`src/rtl/mont_precompute_pkg.sv`:
```
// rtl/mont_precompute_pkg.sv - shared widths, types and helpers for the Montgomery precompute block
`ifndef BITS
`define BITS 8
`endif
`ifndef LOG_BITS
`define LOG_BITS 3
`endif

package mont_precompute_pkg;

    localparam int unsigned WORD_W = `BITS;
    localparam int unsigned CNT_W  = `LOG_BITS;

    typedef logic [WORD_W-1:0] word_t;
    typedef logic [CNT_W-1:0]  cnt_t;

    // Montgomery arithmetic needs an odd modulus above one.
    function automatic logic is_bad_modulus(input word_t n);
        return (!n[0]) || (n < word_t'(2));
    endfunction

endpackage

```
`src/rtl/mont_precompute_if.sv`:
```
// rtl/mont_precompute_if.sv - request/result bundle between a requester and mont_precompute
`ifndef BITS
`define BITS 8
`endif
`ifndef LOG_BITS
`define LOG_BITS 3
`endif

interface mont_precompute_if
    import mont_precompute_pkg::*;
    ();

    logic  start;
    word_t base;
    word_t N;
    logic  done;
    logic  err;
    word_t base_mont;
    word_t one_mont;
    word_t N_prime;

    modport master (
        output start, base, N,
        input  done, err, base_mont, one_mont, N_prime
    );

    modport slave (
        input  start, base, N,
        output done, err, base_mont, one_mont, N_prime
    );

endinterface

```
`src/rtl/mont_precompute_mod_double.sv`:
```
// rtl/mont_precompute_mod_double.sv - combinational modular doubling, 2x mod N for x < N
`ifndef BITS
`define BITS 8
`endif
`ifndef LOG_BITS
`define LOG_BITS 3
`endif

module mod_double
    import mont_precompute_pkg::*;
(
    input  word_t x,
    input  word_t N,
    output word_t y
);

    // One extra bit keeps the carry of 2x so the compare against N is exact.
    logic [`BITS:0] w_dbl;
    logic [`BITS:0] w_n_ext;

    assign w_dbl   = {x, 1'b0};
    assign w_n_ext = {1'b0, N};
    assign y       = (w_dbl >= w_n_ext) ? word_t'(w_dbl - w_n_ext) : w_dbl[`BITS-1:0];

endmodule

```
`src/rtl/mont_precompute.sv`:
```
// rtl/mont_precompute.sv - computes base*R mod N, R mod N and -1/N mod R for R = 2^BITS
`ifndef BITS
`define BITS 8
`endif
`ifndef LOG_BITS
`define LOG_BITS 3
`endif

module mont_precompute
    import mont_precompute_pkg::*;
(
    input  logic              clk,
    input  logic              rst,
    mont_precompute_if.slave  bus
);

    typedef enum logic [1:0] {
        ST_IDLE = 2'd0,
        ST_RUN  = 2'd1,
        ST_DONE = 2'd2
    } state_t;

    state_t r_state;
    state_t w_next;

    word_t r_n;
    word_t r_b;
    word_t r_r;
    word_t r_y;
    word_t r_s;
    cnt_t  r_cnt;
    logic  r_err;

    word_t w_r_dbl;
    word_t w_b_dbl;
    word_t w_n_shl;
    logic  w_last;
    logic  w_bad;
    logic  w_done;

    mod_double u_dbl_r (
        .x (r_r),
        .N (r_n),
        .y (w_r_dbl)
    );

    mod_double u_dbl_b (
        .x (r_b),
        .N (r_n),
        .y (w_b_dbl)
    );

    assign w_last  = (r_cnt == cnt_t'(`BITS - 1));
    assign w_bad   = is_bad_modulus(bus.N);
    assign w_n_shl = r_n << r_cnt;

    always_ff @(posedge clk or posedge rst) begin
        if (rst) begin
            r_state <= ST_IDLE;
        end else begin
            r_state <= w_next;
        end
    end

    always_comb begin
        w_next = r_state;
        case (r_state)
            ST_IDLE: begin
                if (bus.start) begin
                    w_next = w_bad ? ST_DONE : ST_RUN;
                end
            end
            ST_RUN: begin
                if (w_last) begin
                    w_next = ST_DONE;
                end
            end
            ST_DONE: w_next = ST_IDLE;
            default: w_next = ST_IDLE;
        endcase
    end

    always_comb begin
        w_done = 1'b0;
        if (r_state == ST_DONE) begin
            w_done = 1'b1;
        end
    end

    // Bit i of N_prime is set whenever bit i of the running N*N_prime is still
    // zero, so after BITS steps the product is all ones, i.e. -1 mod 2^BITS.
    always_ff @(posedge clk or posedge rst) begin
        if (rst) begin
            r_n   <= '0;
            r_b   <= '0;
            r_r   <= '0;
            r_y   <= '0;
            r_s   <= '0;
            r_cnt <= '0;
            r_err <= 1'b0;
        end else begin
            case (r_state)
                ST_IDLE: begin
                    if (bus.start) begin
                        r_n   <= bus.N;
                        r_y   <= '0;
                        r_s   <= '0;
                        r_cnt <= '0;
                        if (w_bad) begin
                            r_b   <= '0;
                            r_r   <= '0;
                            r_err <= 1'b1;
                        end else begin
                            r_b   <= bus.base;
                            r_r   <= word_t'(1);
                            r_err <= 1'b0;
                        end
                    end
                end
                ST_RUN: begin
                    r_r <= w_r_dbl;
                    r_b <= w_b_dbl;
                    if (!r_s[r_cnt]) begin
                        r_y[r_cnt] <= 1'b1;
                        r_s        <= r_s + w_n_shl;
                    end
                    r_cnt <= w_last ? '0 : r_cnt + cnt_t'(1);
                end
                default: begin
                end
            endcase
        end
    end

    assign bus.done      = w_done;
    assign bus.err       = r_err;
    assign bus.base_mont = r_b;
    assign bus.one_mont  = r_r;
    assign bus.N_prime   = r_y;

endmodule

```
`src/flat_wrapper.sv`:
```
// flat-port wrapper written by rule: the top's interface ports become plain ports
module mont_precompute_flat import mont_precompute_pkg::*;
  (clk, rst, bus_start, bus_base, bus_N, bus_done, bus_err, bus_base_mont, bus_one_mont, bus_N_prime);
  mont_precompute_if bus_i ();
  input  logic clk;
  input  logic rst;
  input wire logic [$bits(bus_i.start)-1:0] bus_start;
  input wire logic [$bits(bus_i.base)-1:0] bus_base;
  input wire logic [$bits(bus_i.N)-1:0] bus_N;
  output wire logic [$bits(bus_i.done)-1:0] bus_done;
  output wire logic [$bits(bus_i.err)-1:0] bus_err;
  output wire logic [$bits(bus_i.base_mont)-1:0] bus_base_mont;
  output wire logic [$bits(bus_i.one_mont)-1:0] bus_one_mont;
  output wire logic [$bits(bus_i.N_prime)-1:0] bus_N_prime;
  assign bus_i.start = bus_start;
  assign bus_i.base = bus_base;
  assign bus_i.N = bus_N;
  assign bus_done = bus_i.done;
  assign bus_err = bus_i.err;
  assign bus_base_mont = bus_i.base_mont;
  assign bus_one_mont = bus_i.one_mont;
  assign bus_N_prime = bus_i.N_prime;
  mont_precompute u_core (.clk(clk), .rst(rst), .bus(bus_i));
endmodule
```
`config.mk`:
```
export PLATFORM = ihp-sg13g2
export DESIGN_NAME = mont_precompute_flat
export DESIGN_NICKNAME = d
export VERILOG_FILES = /design/src/rtl/mont_precompute_pkg.sv /design/src/rtl/mont_precompute_if.sv /design/src/rtl/mont_precompute_mod_double.sv /design/src/rtl/mont_precompute.sv /design/src/flat_wrapper.sv
export SDC_FILE = /design/constraint.sdc
export NUM_CORES = 1
export LEC_CHECK = 0
export ABC_AREA = 1
export BUFFER_PORTS_ARGS = -buffer_cell sg13g2_buf_1
export CORE_ASPECT_RATIO = 1.1
export CORE_MARGIN = 17
export CORE_UTILIZATION = 30
export CTS_CLUSTER_DIAMETER = 100
export DETAILED_ROUTE_END_ITERATION = 10
export GPL_TIMING_DRIVEN = 1
export PLACE_DENSITY = 0.49
export SLEW_MARGIN = 20
export SYNTH_ARGS = -nofsm -noshare
export SYNTH_HDL_FRONTEND = slang
export SYNTH_SLANG_ARGS = --single-unit
```
`constraint.sdc`:
```
create_clock -name clk -period 4.52 [get_ports clk]
set_clock_uncertainty 0.1 [all_clocks]
set_input_delay 0.452 -clock clk [delete_from_list [all_inputs] [get_ports clk]]
set_output_delay 0.452 -clock clk [all_outputs]
set_load 0.1 [all_outputs]
```
==> key figures, run 1 <==
Status
  • Status: completed

GRT
  • First-pass GRT wire length: around 20000 um
  • Initial antenna violation count: 0
  • Vias in the first global route: just over 3000
  • Global route total overflow: 0
  • Pin count of the biggest net entering global routing: 9
  • GRT Util Overall: between 5 and 6%

Detailed routing
  • Detailed Route WL: 12400 um
  • DR WL/cell: around 25 um
  • Metal2 WL: roughly 6700 um
  • Remaining DRCs: 0
  • Vias: 2881
  • DR pass1 iterations: 4
  • Routed Antenna Nets: 0
  • Initial drt markers: approximately 170
  • Routed length on Metal4: about 250 um
  • Vias per cell: between 5 and 6
  • Metal3 WL post-DR: 5400 um

Synthesis
  • Syn Std Cell Area: 0.00558 mm^2
  • Ranking of synthesized cells by area: dfrbpq_1 40%, nand2_1 9.9%, a21oi_1 7.2%, o21ai_1 6.2%, nor2_1 6.1%
  • Yosys top cell by area: dfrbpq_1
  • Synth warnings: 1
  • Unique masters post-synth: 28
  • Avg Inst Size Synth: approximately 13 um^2
  • Synth Register Bits: 46
  • Synth Instances: around 430
  • Sequential area share after synthesis: between 40% and 50%
  • Synth top area share: 40.4%
  • Net Count, Synth: roughly 440

Setup path
  • Kind of end point of the critical path: flop
  • Setup Crit Path Kind: reg -> reg
  • Worst EP arrival: 1.96 ns
  • Cell family with most CP delay: buffers and inverters
  • Buf/Inv on CP: 5
  • Required time worst endpoint: approximately 4.5 ns
  • Worst-path cell chain: buf_1 > buf_1 > inv_4 > nand2_1 > nor2_1 > a21oi_1 > nand3_1 > nor3_2 > nor2_2 > inv_1 > buf_1 > nand2b_1 > a21oi_1
  • CP Max Fanout: 8
  • Crit path max-delay cell type: nor3_2
  • Largest stage delay, worst path: 0.24 ns
  • Worst setup SP type: flop
  • CP most frequent cell: buf_1

Clocking
  • CTS Buffer Depth: 2
  • H-tree levels: 3
  • Root buf cell: buf_8
  • Resized cells post-CTS: 0
  • Inserted Clock Buffers: 9
  • Clock Latency Late Sink: about 0.18 ns
  • Post-CTS setup buffers: 0
  • Clock sink total: 46
  • Post-CTS Hold Fix Bufs: 0
  • CTS tree: done
  • Reg clk slew, reported paths: roughly 0.030 ns

Finish
  • Area delta synth->final: 9.40%
  • Share of layout cells above drive strength 1: about 6.7%
  • Antenna cell count: 0
  • Nets@finish: 509

Timing
  • Pins over their slew limit: 0
  • Setup tns final: 0 ns
  • Worst-Margin Slew: 0.578 ns
  • Setup-failing EPs final: 0
  • Final period util: between 40 and 50%
  • Worst rel slew slack: between 70% and 80%
  • Pins over their fanout limit: 0
  • Hold Vio Cnt, Final: 0
  • RSZ-0062 raised after global routing: no
  • Crit path time final: 2.01 ns
  • Fmax: between 400 and 500 MHz

Placement
  • GP Congestion: between 0.4 and 0.5
  • DP HPWL: about 10000 um
  • Port-buffer cells: 44

Pwr
  • Peak VDD IR: 2.97 mV
  • Total Power: 2.53 mW
  • Leak: ~770 nW
  • Pwr dens: between 400 and 500 mW/mm^2

Floorplanning
  • Die Ht: 177 um
  • I/O pins: 45
  • Die Wd: 164 um
  • Core box area: 0.0181 mm^2
  • Die footprint: approximately 0.029 mm^2
  • Tapcell count: 0
  • Cell Rows: 37
  • Starting Density: approximately 30%

Flow run
  • Max Cap Viol: 0

Hold path
  • Worst hold path class: reg -> reg
==> synthesized netlist by cell type <==
library cell   n
nand2_1       76
inv_1         48
nor2_1        47
dfrbpq_1      46
a21oi_1       44
o21ai_1       38
nand3_1       27
xnor2_1       20
nand2b_1      18
nand2_2       10
a21oi_2        5
nor2_2         5
nor2b_1        5
xor2_1         5
a22oi_1        4
buf_8          4
nor3_1         4
and2_1         3
buf_1          3
buf_4          3
buf_2          2
inv_2          2
a21o_1         1
a221oi_1       1
inv_4          1
nor3_2         1
nor4_1         1
or2_1          1
==> sequential cells by signal (all words and copies together) (netlist names) <==
signal                cells
u_core.bus.one_mont       8
u_core.r_state            2
u_core.bus.err            1
u_core.r_n                8
u_core.bus.base_mont      8
u_core.bus.N_prime        8
u_core.r_cnt              3
u_core.r_s                8
==> path summary, 6_finish.rpt <==
path / to / cells past startpoint / start / slack, ns
min in group asynchronous: u_core.bus.base_mont[5] / 2 / rst / 0.57
setup / recovery: u_core.bus.N_prime[5] / 13 / u_core.r_cnt[0] / 2.51
max in group asynchronous: u_core.bus.N_prime[5] / 5 / rst / 2.97
hold reg to reg: u_core.bus.N_prime[6] / 2 / u_core.bus.N_prime[6] / 0.19
hold / removal: u_core.bus.N_prime[6] / 2 / u_core.bus.N_prime[6] / 0.19
setup reg to reg: u_core.bus.N_prime[5] / 13 / u_core.r_cnt[0] / 2.51
==> worst min-delay path, stage by stage (launching register included) <==
cell,delay [ns]
dfrbpq_1,0.18
a21oi_1,0.05
nor2_1,0.03
==> area by class of cell <==
type / count / area, um^2
inverter: 51 / 287
fill: 1249 / 12000
sequential: 46 / 2250
clock inverter: 2 / 10.9
clock buffer: 9 / 212
multi-input combinational: 316 / 2860
timing repair buffer: 66 / 479
==> logic make-up (layout without fill, tap and decap cells) <==
family | after synthesis | count (layout) | synth area share [%]
and+or+nand+nor | 198 | 198 | 28.9
AOI/OAI and AO/OA | 93 | 93 | 15.9
buffers and inverters | 63 | 128 | 8.33
DFF | 46 | 46 | 40.4
xor gates and xnor gates | 25 | 25 | 6.51
==> per-stage QoR <==
stage | setup WS, ns | util (%) | hold slack (ns) | instances | instance area [um^2]
2_1_floorplan | 2.63 | - | 0.175 | 425 | 5580
3_3_place_gp | 2.58 | 32.4 | 0.175 | 479 | 5880
3_5_place_dp | 2.50 | 32.4 | 0.180 | 479 | 5880
4_1_cts | 2.49 | 33.7 | 0.191 | 490 | 6100
5_1_grt | 2.27 | 33.7 | 0.208 | 490 | 6100
6_report | 2.51 | 33.7 | 0.185 | 490 | 6100
==> layout by cell type (no fill, tap or decap), types with 2 or more instances in the layout <==
| cell type | n |
|---|---|
| a22oi_1 | 4 |
| a21oi_1 | 44 |
| nand2b_1 | 18 |
| xnor2_1 | 20 |
| nor2_2 | 5 |
| inv_1 | 50 |
| nor2b_1 | 5 |
| buf_8 | 9 |
| and2_1 | 3 |
| nand2_1 | 76 |
| dfrbpq_1 | 46 |
| nand2_2 | 10 |
| xor2_1 | 5 |
| a21oi_2 | 5 |
| nor3_1 | 4 |
| nand3_1 | 27 |
| o21ai_1 | 38 |
| nor2_1 | 47 |
| buf_1 | 66 |
| inv_2 | 2 |
==> per-layer routing <==
| metal | track usage, % | share of wire, % |
|---|---|---|
| Metal4 | 0.0466 | 2.0 |
| Metal2 | 14.8 | 54 |
| Metal5 | 0 | 0 |
| Metal3 | 9.67 | 44 |
==> power breakdown <==
part	total (mW)	switching [mW]	internal, mW
Combinational	1.35	0.947	0.406
Sequential	0.914	0.117	0.797
Clock	0.259	0.111	0.148
Total	2.53	1.17	1.35
(Power assumes the default switching activity.)
==> inputs of run 2 (changes only) <==
--- a/config.mk
+++ b/config.mk
@@ -13,7 +13,7 @@
 export CTS_CLUSTER_DIAMETER = 100
 export DETAILED_ROUTE_END_ITERATION = 10
 export GPL_TIMING_DRIVEN = 1
-export PLACE_DENSITY = 0.49
+export PLACE_DENSITY = 0.51
 export SLEW_MARGIN = 20
 export SYNTH_ARGS = -nofsm -noshare
 export SYNTH_HDL_FRONTEND = slang
==> constraint.sdc (replaced) <==
create_clock -name clk -period 1.8 [get_ports clk]
set_clock_uncertainty 0.1 [all_clocks]
set_input_delay 0.18 -clock clk [delete_from_list [all_inputs] [get_ports clk]]
set_output_delay 0.18 -clock clk [all_outputs]
set_load 0.1 [all_outputs]
==> key figures, run 2 (same netlist as run 1, synthesis figures left out) <==
Clocking
  • Clock Latency Late Sink: 0.18 ns (about the same)
  • Clock sink total: 46 (unchanged)
  • H-tree levels: 3 (unchanged)
  • Root buf cell: buf_8
  • CTS tree: done
  • Inserted Clock Buffers: 9 (unchanged)
  • Post-CTS Hold Fix Bufs: 0 (unchanged)
  • CTS Buffer Depth: 2 (unchanged)
  • Reg clk slew, reported paths: 0.03 ns (about the same)

Finish
  • Nets@finish: 527 (+3.5%)
  • Non-Filler Instances: 513 (+4.7%)
  • Most frequent cells in the layout: 81 x buf_1, 76 x nand2_1, 49 x inv_1
  • Commonest non-fill, non-tap cell in the layout: buf_1
  • Share of layout cells above drive strength 1: 9.16% (+2.4 points)
  • Antenna cell count: 0 (unchanged)
  • Area delta synth->final: 13.0%

Setup path
  • Buf/Inv on CP: 1 (-4)
  • Setup Crit Path Kind: reg -> reg
  • Worst-path cell chain: buf_2 > nor2_1 > nand2_1 > nand2_1 > a21oi_1 > o21ai_1 > nand2_1 > nand2_2 > nand2_2 > nand2_2 > nand2_2 > nand2_2 > nand2_2 > nand2_1 > nand2_1 > nand3_1 > nand2_1
  • Largest stage delay, worst path: 0.23 ns (about the same)
  • Worst EP arrival: 1.62 ns (-0.34 ns)
  • Crit path max-delay cell type: dfrbpq_2
  • Worst setup SP type: flop
  • Cell family with most CP delay: simple AND/OR/NAND/NOR gates
  • Kind of end point of the critical path: flop
  • Required time worst endpoint: 1.76 ns (-2.71 ns)
  • CP Max Fanout: 8 (unchanged)

Detailed routing
  • Initial drt markers: 186 (+10%)
  • DR WL/cell: 24.4 um (-3.5%)
  • Top Layer Used: Metal4
  • Routed length on Metal4: 373 um (+50%)
  • Detailed Route WL: 12500 um (+1.0%)
  • Remaining DRCs: 0 (unchanged)
  • Vias per cell: 5.84 (-0.60%)
  • Metal3 WL post-DR: 5350 um (-0.89%)
  • Routed Antenna Nets: 0 (unchanged)
  • Vias: 2998 (+4.1%)
  • DR pass1 iterations: 4 (unchanged)
  • Metal2 WL: 6800 um (+0.77%)

Timing
  • Hold Vio Cnt, Final: 0 (unchanged)
  • Worst-Margin Slew: 0.423 ns (-0.155 ns)
  • Pins over their slew limit: 0 (unchanged)
  • Setup tns final: 0 ns (unchanged)
  • Crit path time final: 1.66 ns (-0.350 ns)
  • Min setup slack post-route: 0.135 ns (-2.37 ns)
  • Pins over their fanout limit: 0 (unchanged)
  • Fmax: 601 MHz (+21%)
  • RSZ-0062 raised after global routing: no
  • Setup-failing EPs final: 0 (unchanged)
  • Hold_ws: 0.0874 ns (-0.0978 ns)
  • Final period util: 92.5% (+48 points)
  • Worst rel slew slack: 83.1% (+6.2 points)

Placement
  • Port-buffer cells: 44 (unchanged)
  • GP Congestion: 0.481 (-1.9%)
  • DP Cell Count: 492 (+2.7%)
  • DP Worst Slack: 0.0807 ns (-2.42 ns)
  • DP HPWL: 9840 um (+0.83%)

Floorplanning
  • Starting Density: 30.8% (unchanged)
  • Die Wd: 164 um (unchanged)
  • Die Ht: 177 um (unchanged)
  • Core box area: 0.0181 mm^2 (unchanged)
  • I/O pins: 45 (unchanged)
  • Tapcell count: 0 (unchanged)
  • Cell Rows: 37 (unchanged)
  • Die footprint: 0.0290 mm^2 (unchanged)

GRT
  • Vias in the first global route: 3045 (+0.86%)
  • Global route total overflow: 0 (unchanged)
  • GRT Util Overall: 6.03% (+0.045 points)
  • Initial antenna violation count: 0 (unchanged)
  • Pin count of the biggest net entering global routing: 9 (unchanged)
  • First-pass GRT wire length: 19700 um (+0.59%)

Pwr
  • Peak VDD IR: 10.3 mV (+250%)
  • Total Power: 6.53 mW (+160%)
  • Leak: 759 nW (-1.1%)
  • Pwr dens: 1040 mW/mm^2 (+150%)

Status
  • Status: completed

Flow run
  • Max Cap Viol: 0 (unchanged)

Hold path
  • Worst hold path class: in -> reg
[run 2: what timing repair did]
item,in CTS,in global routing
setup endpoints to repair,0,14
setup buffers,0,5
resized for setup,0,5
[run 2: final cells by class]
cell class,instances,area (um^2)
Clock buffer,14,249
Sequential cell,46,2260
Multi-Input combinational cell,316,2860
Clock inverter,2,10.9
Inverter,51,292
Fill cell,1224,11800
Timing Repair Buffer,84,630
[run 2: routing by layer]
layer / vias to the layer above / GRT usage, %
Metal4: 0 / 0.155
Metal1: 1573 / -
Metal5: - / 0
Metal3: 66 / 9.40
Metal2: 1359 / 15.2
[run 2: worst paths after layout]
check	slack (ns)	cells after the start	to	start
worst min register to register	0.18	2	u_core.bus.N_prime[6]	u_core.bus.N_prime[6]
min in group asynchronous	0.27	2	u_core.bus.base_mont[5]	rst
max in group asynchronous	0.95	4	u_core.r_s[3]	rst
worst min-delay path	0.09	3	u_core.r_n[6]	bus_N[6]
worst max register to register	0.14	17	u_core.r_s[7]	u_core.r_cnt[0]
worst max-delay path	0.14	17	u_core.r_s[7]	u_core.r_cnt[0]
[run 2: per-stage QoR]
stage                     area (um^2)  utilization [%]
final                            6300             34.8
after global routing             6300             34.8
after CTS                        6250             34.5
after detailed placement         5990             33.1
after global placement           5990             33.1
after floorplan                  5580                -
[run 2: worst reg2reg max path, stage delays in order (launching register included)]
cell      delay [ns]
dfrbpq_2        0.23
buf_2           0.12
nor2_1          0.10
nand2_1         0.06
nand2_1         0.09
a21oi_1         0.10
o21ai_1         0.14
nand2_1         0.10
nand2_2         0.06
nand2_2         0.06
nand2_2         0.05
nand2_2         0.06
nand2_2         0.04
nand2_2         0.06
nand2_1         0.04
nand2_1         0.05
nand3_1         0.04
nand2_1         0.05
[run 2: power breakdown]
group          switching, mW  internal (mW)  total, mW
clock                  0.295          0.403      0.699
sequential             0.276           2.01       2.29
combinational           2.44           1.10       3.54
total                   3.01           3.51       6.53
